`src/rtl/memorio_pkg.sv`:
```
// Shared constants, error-code enum and access classifier for the mem_or_io block.
package memorio_pkg;

  localparam int DATA_W = 32;
  localparam int IO_W   = 16;
  localparam logic [21:0] IO_BASE_HI = 22'h3FFFFF;

  typedef enum logic [2:0] {
    ERR_NONE      = 3'd0,
    ERR_RW        = 3'd1,
    ERR_DUAL      = 3'd2,
    ERR_IO_RANGE  = 3'd3,
    ERR_MEM_RANGE = 3'd4
  } err_code_e;

  // Highest-priority illegal condition for one cycle of controls; ERR_NONE if legal.
  function automatic err_code_e access_code(input logic m_read, input logic m_write,
                                            input logic io_read, input logic io_write,
                                            input logic [21:0] addr_hi);
    logic in_io_win;
    in_io_win = (addr_hi == IO_BASE_HI);
    if ((m_read | io_read) & (m_write | io_write))
      return ERR_RW;
    else if ((m_read & io_read) | (m_write & io_write))
      return ERR_DUAL;
    else if ((io_read | io_write) & ~in_io_win)
      return ERR_IO_RANGE;
    else if ((m_read | m_write) & in_io_win)
      return ERR_MEM_RANGE;
    else
      return ERR_NONE;
  endfunction

endpackage

```
`src/rtl/memorio_access_check.sv`:
```
// Sticky access checker: latches the first illegal control/address combination
// seen at a rising clock edge and holds it until reset.
module memorio_access_check
  import memorio_pkg::*;
(
  input  logic        clk_i,
  input  logic        rst_ni,
  input  logic        m_read_i,
  input  logic        m_write_i,
  input  logic        io_read_i,
  input  logic        io_write_i,
  input  logic [21:0] addr_hi_i,
  output logic        err_o,
  output logic [2:0]  err_code_o
);

  logic      err_q, err_d;
  err_code_e code_q, code_d;
  err_code_e cur_code;

  assign cur_code = access_code(m_read_i, m_write_i, io_read_i, io_write_i, addr_hi_i);

  // Only the first error is recorded; later ones leave flag and code untouched.
  always_comb begin
    err_d  = err_q;
    code_d = code_q;
    if (!err_q && (cur_code != ERR_NONE)) begin
      err_d  = 1'b1;
      code_d = cur_code;
    end
  end

  always_ff @(posedge clk_i or negedge rst_ni) begin
    if (!rst_ni) begin
      err_q  <= 1'b0;
      code_q <= ERR_NONE;
    end else begin
      err_q  <= err_d;
      code_q <= code_d;
    end
  end

  assign err_o      = err_q;
  assign err_code_o = code_q;

endmodule

```
`src/rtl/mem_or_io.sv`:
```
// Memory/IO data steering between execute/writeback, data memory and LED/switch IO.
// Optional sticky access checker is built when MEMORIO_ACCESS_CHECK_EN is defined.
module mem_or_io
  import memorio_pkg::*;
(
  input  logic              clock,
  input  logic              rst_n,
  input  logic              mRead,
  input  logic              mWrite,
  input  logic              ioRead,
  input  logic              ioWrite,
  input  logic [DATA_W-1:0] addr_in,
  output logic [DATA_W-1:0] addr_out,
  input  logic [DATA_W-1:0] m_rdata,
  input  logic [IO_W-1:0]   io_rdata,
  input  logic [DATA_W-1:0] r_rdata,
  output logic [DATA_W-1:0] r_wdata,
  output logic [DATA_W-1:0] write_data,
  output logic              LEDCtrl,
  output logic              SwitchCtrl,
  output logic              acc_err,
  output logic [2:0]        acc_err_code
);

  assign addr_out = addr_in;

  // Memory load wins over IO load; IO read data is zero-extended.
  always_comb begin
    r_wdata = '0;
    if (mRead)
      r_wdata = m_rdata;
    else if (ioRead)
      r_wdata = {{(DATA_W-IO_W){1'b0}}, io_rdata};
  end

  assign write_data = (mWrite | ioWrite) ? r_rdata : '0;
  assign LEDCtrl    = ioWrite;
  assign SwitchCtrl = ioRead;

`ifdef MEMORIO_ACCESS_CHECK_EN
  memorio_access_check u_access_check (
    .clk_i      (clock),
    .rst_ni     (rst_n),
    .m_read_i   (mRead),
    .m_write_i  (mWrite),
    .io_read_i  (ioRead),
    .io_write_i (ioWrite),
    .addr_hi_i  (addr_in[31:10]),
    .err_o      (acc_err),
    .err_code_o (acc_err_code)
  );
`else
  logic unused_chk_inputs;
  assign unused_chk_inputs = &{1'b0, clock, rst_n};
  assign acc_err      = 1'b0;
  assign acc_err_code = 3'b000;
`endif

endmodule

```
`config.mk`:
```
export PLATFORM = asap7
export DESIGN_NAME = mem_or_io
export DESIGN_NICKNAME = d
export VERILOG_FILES = /design/src/rtl/memorio_pkg.sv /design/src/rtl/memorio_access_check.sv /design/src/rtl/mem_or_io.sv
export SDC_FILE = /design/constraint.sdc
export NUM_CORES = 1
export LEC_CHECK = 0
export BUFFER_PORTS_ARGS = -buffer_cell BUFx2_ASAP7_75t_R
export CORE_MARGIN = 3
export CORE_UTILIZATION = 26
export CORNER = BC
export DETAILED_ROUTE_END_ITERATION = 10
export GPL_ROUTABILITY_DRIVEN = 1
export PLACE_DENSITY = 0.8
export SLEW_MARGIN = 20
export SYNTH_ARGS = -nofsm -noshare
export SYNTH_HDL_FRONTEND = slang
export SYNTH_SLANG_ARGS = --single-unit
export TNS_END_PERCENT = 30
```
`constraint.sdc`:
```
# times in ps, capacitances in fF
create_clock -name vclk -period 80
set_input_delay 4 -clock vclk [all_inputs]
set_output_delay 4 -clock vclk [all_outputs]
set_load 1 [all_outputs]
```
==> qor.yml, run 1 <==
outcome: "finished with violations"
violations: "setup timing"
syn_inst: 146
viasPerCell: 5.351
maxSlewViolCount: 0
die_w_um: 13.45
hold_viol: 0
finalSetupTns_ps: -14.43
yosysSeqAreaShare: 0
design.seq.count: 0
fp.dieArea_um2: 181.0
synth.top_cells.by_area: "AND2x2 21%, NAND2x1 19%, BUFx2 19%"
post-route-drc-count: 0
worst_path_largest_cell_delay_ps: 26
swShare: 0.3968
power.leakage_uw: 0.01770
synth-xor-area-share: 0
synth_cell_types: 11
cpMostUsedCell: "BUFx2"
setup_viol: 12
antenna_cells: 0
internal-power_uw: 246.4
portBuffers: 150
period_share: 1.023
die_y_um: 13.45
maxCapViolCount: 0
final_common_cell: "BUFx2"
holdCritStartpoint: "addr_in[19]"
yosys.area.top_type: "AND2x2"
overflow: 0
path_cells: "BUFx2 > OR2x6 > AND2x2 > BUFx2"
drive_gt1_frac: 0.8220
crit_family: "simple AND/OR/NAND/NOR gates"
final_util: 0.4725
synth_comb_area_leader: "simple AND/OR/NAND/NOR gates"
min_path_type: "in2out"
grt_first_pass_wirelength_mm: 1.161
areaGrowthSynthToFinish_pct: 69.83
crit_required_ps: 76
peakVddDrop_mv: 1.663
nets: 384
start_util: 0.2782
dp_hpwl_um: 811.1
syn_area_um2: 14.45
period_needed_ps: 81.87
firstDrtPassIters: 2
n_clock_buffer: 0
avgSynthCellArea_um2: 0.09897
layout_common_cells: "149 x BUFx2, 34 x AND2x2, 27 x NAND2x1, 16 x OAI21x1, 14 x AND2x4"
cts_setup_buffers: 0
p_seq_frac: 0
crit_arrival_ps: 78
path_buf_inv: 2
p_clk_frac: 0
power_density_mw_per_mm2: 16640
slew_headroom: 0.9344
row_count: 26
grt_pass1_vias: 1756
place_congestion: 0.5601
detail-route-antenna-nets: 0
synth_compound_area_frac: 0.1292
io_pins: 220
rsz0062_at_grt: "yes"
grt_max_degree: 33
finalWorstSetupSlack_ps: -1.873
crit_path_max_fanout: 16
vias: 1691
routed_wl_um: 867
setup.worst_path.end_class: "primary output"
pwr-share-comb: 1.000
max_freq_ghz: 12.21
totalPowerFinal_uw: 408.4
core_um2: 51.93
synth-simple-area-share: 0.5489
start_kind: "input pin"
slowest_stage: "OR2x6"
drt-initial-drc-count: 8
yosysWarnings: 1
synth_top_area_frac: 0.2119
synthAdderAreaFrac: 0
hold_buffers: 0
grt_use_total: 0.05421
net-switching-power_uw: 162.1
tightest_slew_ps: 21.00
seq_area_um2: 0
routedWlPerCell_um: 2.744
crit_start: "ioWrite"
crit_type: "in2out"
[per-stage QoR]
step	hold slack, ps	setup slack [ps]	instance area [um2]	std cells
3_5_place_dp	8.021	-8.901	23.50	312
6_report	8.021	-1.873	24.54	316
3_3_place_gp	8.021	-8.119	23.50	312
5_1_grt	8.023	-4.511	24.54	316
2_1_floorplan	17.11	23.11	14.58	149
4_1_cts	8.021	-5.549	24.19	315
[what timing repair did]
action	in CTS	in global routing
setup endpoints to repair	56	44
cloned	3	1
pin swaps	1	2
resized for setup	15	5
[area by class of cell]
cell class         instances  area, um2
tie cells                  4     0.1750
fillers                  294      27.40
multi-input cells         98      10.32
repair buffers           162      12.52
well taps                 52      1.516
[layer usage]
| metal | up-vias | track usage | routed length, um | part of all wire |
|---|---|---|---|---|
| M2 | 716 | 0.06126 | 167 | 0.19 |
| M6 | 0 | 0.003384 | 4 | 0.0046 |
| M4 | 113 | 0.1069 | 325 | 0.37 |
| M3 | 206 | 0.06986 | 236 | 0.27 |
| M7 | - | 0 | 0 | 0 |
| M1 | 638 | - | - | - |
| M5 | 18 | 0.04259 | 132 | 0.15 |
[cells in the mapped netlist (all sizes together)]
cell and number:
AND2 48, BUF 48, NAND2 32, OAI21 16
OR2 1, TIELO 1
[cell families after synthesis]
| kind of cell | Yosys count |
|---|---|
| AO/OA/AOI/OAI | 16 |
| buffers and inverters | 48 |
| AND/OR/NAND/NOR | 81 |
| other | 1 |
[power by group through the flow]
stage	combinational [uW]	sequential [uW]	clock [uW]
floorplan	240	0	0
global placement	390	0	0
detailed placement	393	0	0
CTS	408	0	0
global route	432	0	0
finish	408	0	0
[final timing paths]
check	cells after the start	end
worst max-delay path	4	write_data[0]
worst min-delay path	0	addr_out[19]
Note: power is estimated with default switching activity, not from simulation.
==> run 2, diff against run 1 <==
RECOVER_POWER = 100   (was unset)
==> run 2 against run 1 <==
  * The run still ends with setup timing unresolved
  * Worst setup slack unchanged
  * Count of clock-buffer cells in the layout unchanged
  * Final cell count unchanged
  * Hold slack unchanged
  * Via count unchanged
  * Routed wire length unchanged
  * Core utilization about the same
  * Design area about the same
  * Largest cell class unchanged
==> qor.yml, run 2 (synthesis gave the netlist of run 1 again) <==
outcome: "finished with violations"
violations: "setup timing"
dp.cells: 312  # unchanged
m4_length_um: 325  # unchanged
portBuffers: 150  # unchanged
start_util: 0.2782  # unchanged
fp.dieArea_um2: 181.0  # unchanged
setup_viol: 12  # unchanged
crit_arrival_ps: 78  # about the same
dp_hpwl_um: 811.1  # unchanged
seq_area_um2: 0  # unchanged
grt_pass1_vias: 1756  # unchanged
cpMostUsedCell: "BUFx2"
path_cells: "BUFx2 > OR2x6 > AND2x2 > BUFx2"
firstDrtPassIters: 2  # unchanged
slew_headroom: 0.9324  # -0.002012
grt_max_degree: 33  # unchanged
drt-initial-drc-count: 8  # unchanged
crit_path_max_fanout: 16  # unchanged
final_common_cell: "BUFx2"
crit_required_ps: 76  # about the same
vias: 1691  # unchanged
layout_common_cells: "150 x BUFx2, 34 x AND2x2, 27 x NAND2x1, 16 x OAI21x1, 14 x AND2x4"
io_pins: 220  # unchanged
rsz0062_at_grt: "yes"
setup.worst_path.end_class: "primary output"
period_share: 1.023  # unchanged
route.m3.wl_um: 236  # unchanged
peakVddDrop_mv: 1.663  # about the same
finalNonFillerCells: 316  # unchanged
hold_viol: 0  # unchanged
maxSlewViolCount: 0  # unchanged
crit_type: "in2out"
pre_cts_ws_ps: -8.901  # unchanged
post-route-drc-count: 0  # unchanged
slowest_stage: "OR2x6"
wl_m2_um: 167  # unchanged
finalWorstSetupSlack_ps: -1.873  # unchanged
viasPerCell: 5.351  # unchanged
die_w_um: 13.45  # unchanged
core_um2: 51.93  # unchanged
routedWlPerCell_um: 2.744  # unchanged
n_clock_buffer: 0  # unchanged
period_needed_ps: 81.87  # unchanged
place_congestion: 0.5601  # unchanged
min_path_type: "in2out"
antenna_cells: 0  # unchanged
power.leakage_uw: 0.01768  # -0.12%
max_freq_ghz: 12.21  # unchanged
worst_path_largest_cell_delay_ps: 26  # about the same
drive_gt1_frac: 0.8220  # unchanged
areaGrowthSynthToFinish_pct: 69.73  # about the same
hold_buffers: 0  # unchanged
power_density_mw_per_mm2: 16640  # about the same
final_util: 0.4722  # about the same
design.seq.count: 0  # unchanged
routed_wl_um: 867  # unchanged
start_kind: "input pin"
grt_first_pass_wirelength_mm: 1.161  # unchanged
row_count: 26  # unchanged
nets: 384  # unchanged
maxCapViolCount: 0  # unchanged
overflow: 0  # unchanged
grt_use_total: 0.05421  # unchanged
detail-route-antenna-nets: 0  # unchanged
die_y_um: 13.45  # unchanged
nFillCells: 295  # +0.34%
tightest_slew_ps: 21.64  # +0.6438 ps
## run 2: changes by cell type in the layout (fill, tap and decap cells not counted)
| cell | change |
|---|---|
| BUFx2 | +1 |
| BUFx3 | -1 |
## run 2: routing by layer
layer	share of wire	global-route usage	vias up
M1	-	-	638
M2	0.19	0.06126	716
M3	0.27	0.06986	206
M4	0.37	0.1069	113
M5	0.15	0.04259	18
M6	0.0046	0.003384	0
M7	0	0	-
## run 2: per-stage QoR
stage / setup TNS [ps] / power, uW / area (um2) / hold WS [ps]
6_report: -14.43 / 408.0 / 24.52 / 8.021
5_1_grt: -93.58 / 431.1 / 24.52 / 8.023
4_1_cts: -144.6 / 408.4 / 24.19 / 8.021
3_5_place_dp: -243.7 / 393.1 / 23.50 / 8.021
3_3_place_gp: -211.2 / 389.5 / 23.50 / 8.021
2_1_floorplan: 0 / 240.2 / 14.58 / 17.11
## run 2: final cells by class
type	count	area (um2)	area share
timing repair buffer	162	12.51	0.5101
multi-input combinational	98	10.32	0.4209
tie	4	0.1750	0.007134
tap	52	1.516	0.06183
## run 2: repair_timing
| item | in CTS | in global routing |
|---|---|---|
| resized for setup | 15 | 5 |
| endpoints found under the hold margin | 0 | 0 |
| pin swaps | 1 | 2 |
| cloned | 3 | 1 |
| setup buffers | 0 | 0 |
| setup endpoints to repair | 56 | 44 |
## run 2: worst max-delay path: cells and delay by family
| family | cells | cell delay (ps) |
|---|---|---|
| buffers and inverters | 2 | 29 |
| AND/OR/NAND/NOR | 2 | 43 |
## run 2: final timing paths
check | cells after the start | startpoint | slack [ps] | end
hold / removal | 0 | addr_in[19] | 8 | addr_out[19]
setup / recovery | 4 | ioWrite | -2 | write_data[0]
## run 2: power breakdown
group          internal (uW)  switching (uW)
Clock                      0               0
Sequential                 0               0
Combinational            246             162
==> run 3, diff against run 2 <==
==> constraint.sdc (replaced) <==
# times in ps, capacitances in fF
create_clock -name vclk -period 80
set_input_delay 16 -clock vclk [all_inputs]
set_output_delay 16 -clock vclk [all_outputs]
set_load 1 [all_outputs]
==> run 3 against run 2 <==
  * The run still ends with setup timing unresolved
  * Critical path depth stayed put
  * Final cell count is 0.95% higher
  * Worst setup slack worse by 17 ps
  * Via count increased by 0.35%
  * Global-route usage up 0.59 points
  * Core utilization grew 11 points
  * Routed wire length rose by 9.5%
  * First-iteration DRC count decreased by 25%
  * Largest power group unchanged
  * Count of clock-buffer cells in the layout stayed put
  * Flip-flop and latch count unchanged
==> qor.yml, run 3 (synthesis gave the netlist of run 1 again) <==
outcome: "finished with violations"
violations: "setup timing"
min_path_type: "in2out"
overflow: 0  # unchanged
hold_viol: 0  # unchanged
grt_use_total: 0.06015  # +0.005939
crit_arrival_ps: 82  # +5 ps
nFillCells: 247  # -16%
holdPathEnd: "addr_out[19]"
dp_hpwl_um: 803.4  # -0.95%
finalWorstSetupSlack_ps: -18.49  # -16.61 ps
wl_m2_um: 208  # +25%
post-route-drc-count: 0  # unchanged
m4_length_um: 297  # -8.6%
power.leakage_uw: 0.02509  # +42%
start_util: 0.2782  # unchanged
period_needed_ps: 98.49  # +16.61 ps
detail-route-antenna-nets: 0  # unchanged
rsz0062_at_grt: "yes"
crit_path_max_fanout: 8  # -8
design.seq.count: 0  # unchanged
die_y_um: 13.45  # unchanged
nets: 387  # +0.78%
io_pins: 220  # unchanged
drt-initial-drc-count: 6  # -2
cts_setup_buffers: 0  # unchanged
fp.dieArea_um2: 181.0  # unchanged
tightest_slew_ps: 17.09  # -4.552 ps
viasPerCell: 5.320  # -0.59%
core_um2: 51.93  # unchanged
vias: 1697  # +0.35%
slew_headroom: 0.9466  # +0.01422
holdCritStartpoint: "addr_in[19]"
die_w_um: 13.45  # unchanged
final_common_cell: "BUFx2"
grt_first_pass_wirelength_mm: 1.285  # +11%
crit_type: "in2out"
routed_wl_um: 949  # +9.5%
firstDrtPassIters: 2  # unchanged
place_congestion: 0.5640  # +0.70%
maxSlewViolCount: 0  # unchanged
portBuffers: 150  # unchanged
setup.worst_path.end_class: "primary output"
grt_pass1_vias: 1809  # +3.0%
peakVddDrop_mv: 3.102  # +87%
max_freq_ghz: 10.15  # -17%
hold_ws_ps: 32.02  # +24.00 ps
crit_required_ps: 64  # -12 ps
period_share: 1.231  # +0.2077
start_kind: "input pin"
route.m3.wl_um: 289  # +22%
n_clock_buffer: 0  # unchanged
grt_max_degree: 9  # -73%
maxCapViolCount: 0  # unchanged
row_count: 26  # unchanged
areaGrowthSynthToFinish_pct: 110.3
setup_viol: 64  # +52
antenna_cells: 0  # unchanged
hold_buffers: 0  # unchanged
power_density_mw_per_mm2: 17970  # +8.0%
layout_common_cells: "106 x BUFx2, 29 x NAND2x2, 24 x AND2x2, 24 x AND2x4, 23 x BUFx3"
finalSetupTns_ps: -930.0  # -915.6 ps
hold_depth: 0  # unchanged
seq_area_um2: 0  # unchanged
routedWlPerCell_um: 2.975  # +8.4%
multi_input_comb_area_um2: 12.66  # +23%
top_layer_used: "M6"
drive_gt1_frac: 0.9139  # +0.09189
totalPowerFinal_uw: 546.1  # +34%
[run 3: cell types whose count changed in the layout (fill, tap and decap cells not counted)]
cell,previous run,this run
BUFx2,150,106
BUFx4f,0,2
NAND2x2,5,29
OR2x6,2,4
BUFx3,3,23
BUFx12f,0,12
BUFx6f,9,20
NAND2x1,27,3
AND2x4,14,24
AND2x2,34,24
[run 3: through the flow]
stage / util / instance area [um2] / cells / setup WS, ps
final: 0.5851 / 30.38 / 319 / -18.49
after global routing: 0.5851 / 30.38 / 319 / -20.88
after CTS: 0.5772 / 29.98 / 319 / -16.13
after detailed placement: 0.4526 / 23.50 / 312 / -33.66
after global placement: 0.4526 / 23.50 / 312 / -32.57
after floorplan: - / 14.58 / 149 / -0.8930
[run 3: worst max path at each step]
stage                     startpoint             end  slack [ps]
after floorplan              ioWrite  write_data[10]        -0.9
after global placement         mRead      r_wdata[4]         -33
after detailed placement       mRead      r_wdata[4]         -34
after CTS                      mRead      r_wdata[9]         -16
after global routing         ioWrite   write_data[5]         -21
final                        ioWrite   write_data[5]         -18
[run 3: critical path: stages]
cell	delay (ps)
BUFx12f	11
OR2x6	22
AND2x2	16
BUFx2	14
[run 3: routing by layer]
layer / track usage / vias up
M5: 0.04838 / 18
M7: 0 / -
M1: - / 646
M4: 0.09879 / 113
M6: 0.003384 / 0
M2: 0.07634 / 724
M3: 0.08450 / 196
[run 3: report_power, final]
part | internal, uW | leakage (uW) | total [uW] | switching (uW)
Clock | 0 | 0 | 0 | 0
Combinational | 343 | 0.0251 | 546 | 203
Sequential | 0 | 0 | 0 | 0
[run 3: cell type report]
type | instances | area share
Timing Repair Buffer | 163 | 0.5278
Multi-Input combinational cell | 100 | 0.4165
Tap cell | 52 | 0.04990
Tie cell | 4 | 0.005758
[run 3: repair_timing]
| item | in CTS | in global routing |
|---|---|---|
| cloned | 7 | 0 |
| setup endpoints to repair | 65 | 64 |
| resized for setup | 131 | 10 |
| pin swaps | 45 | 17 |
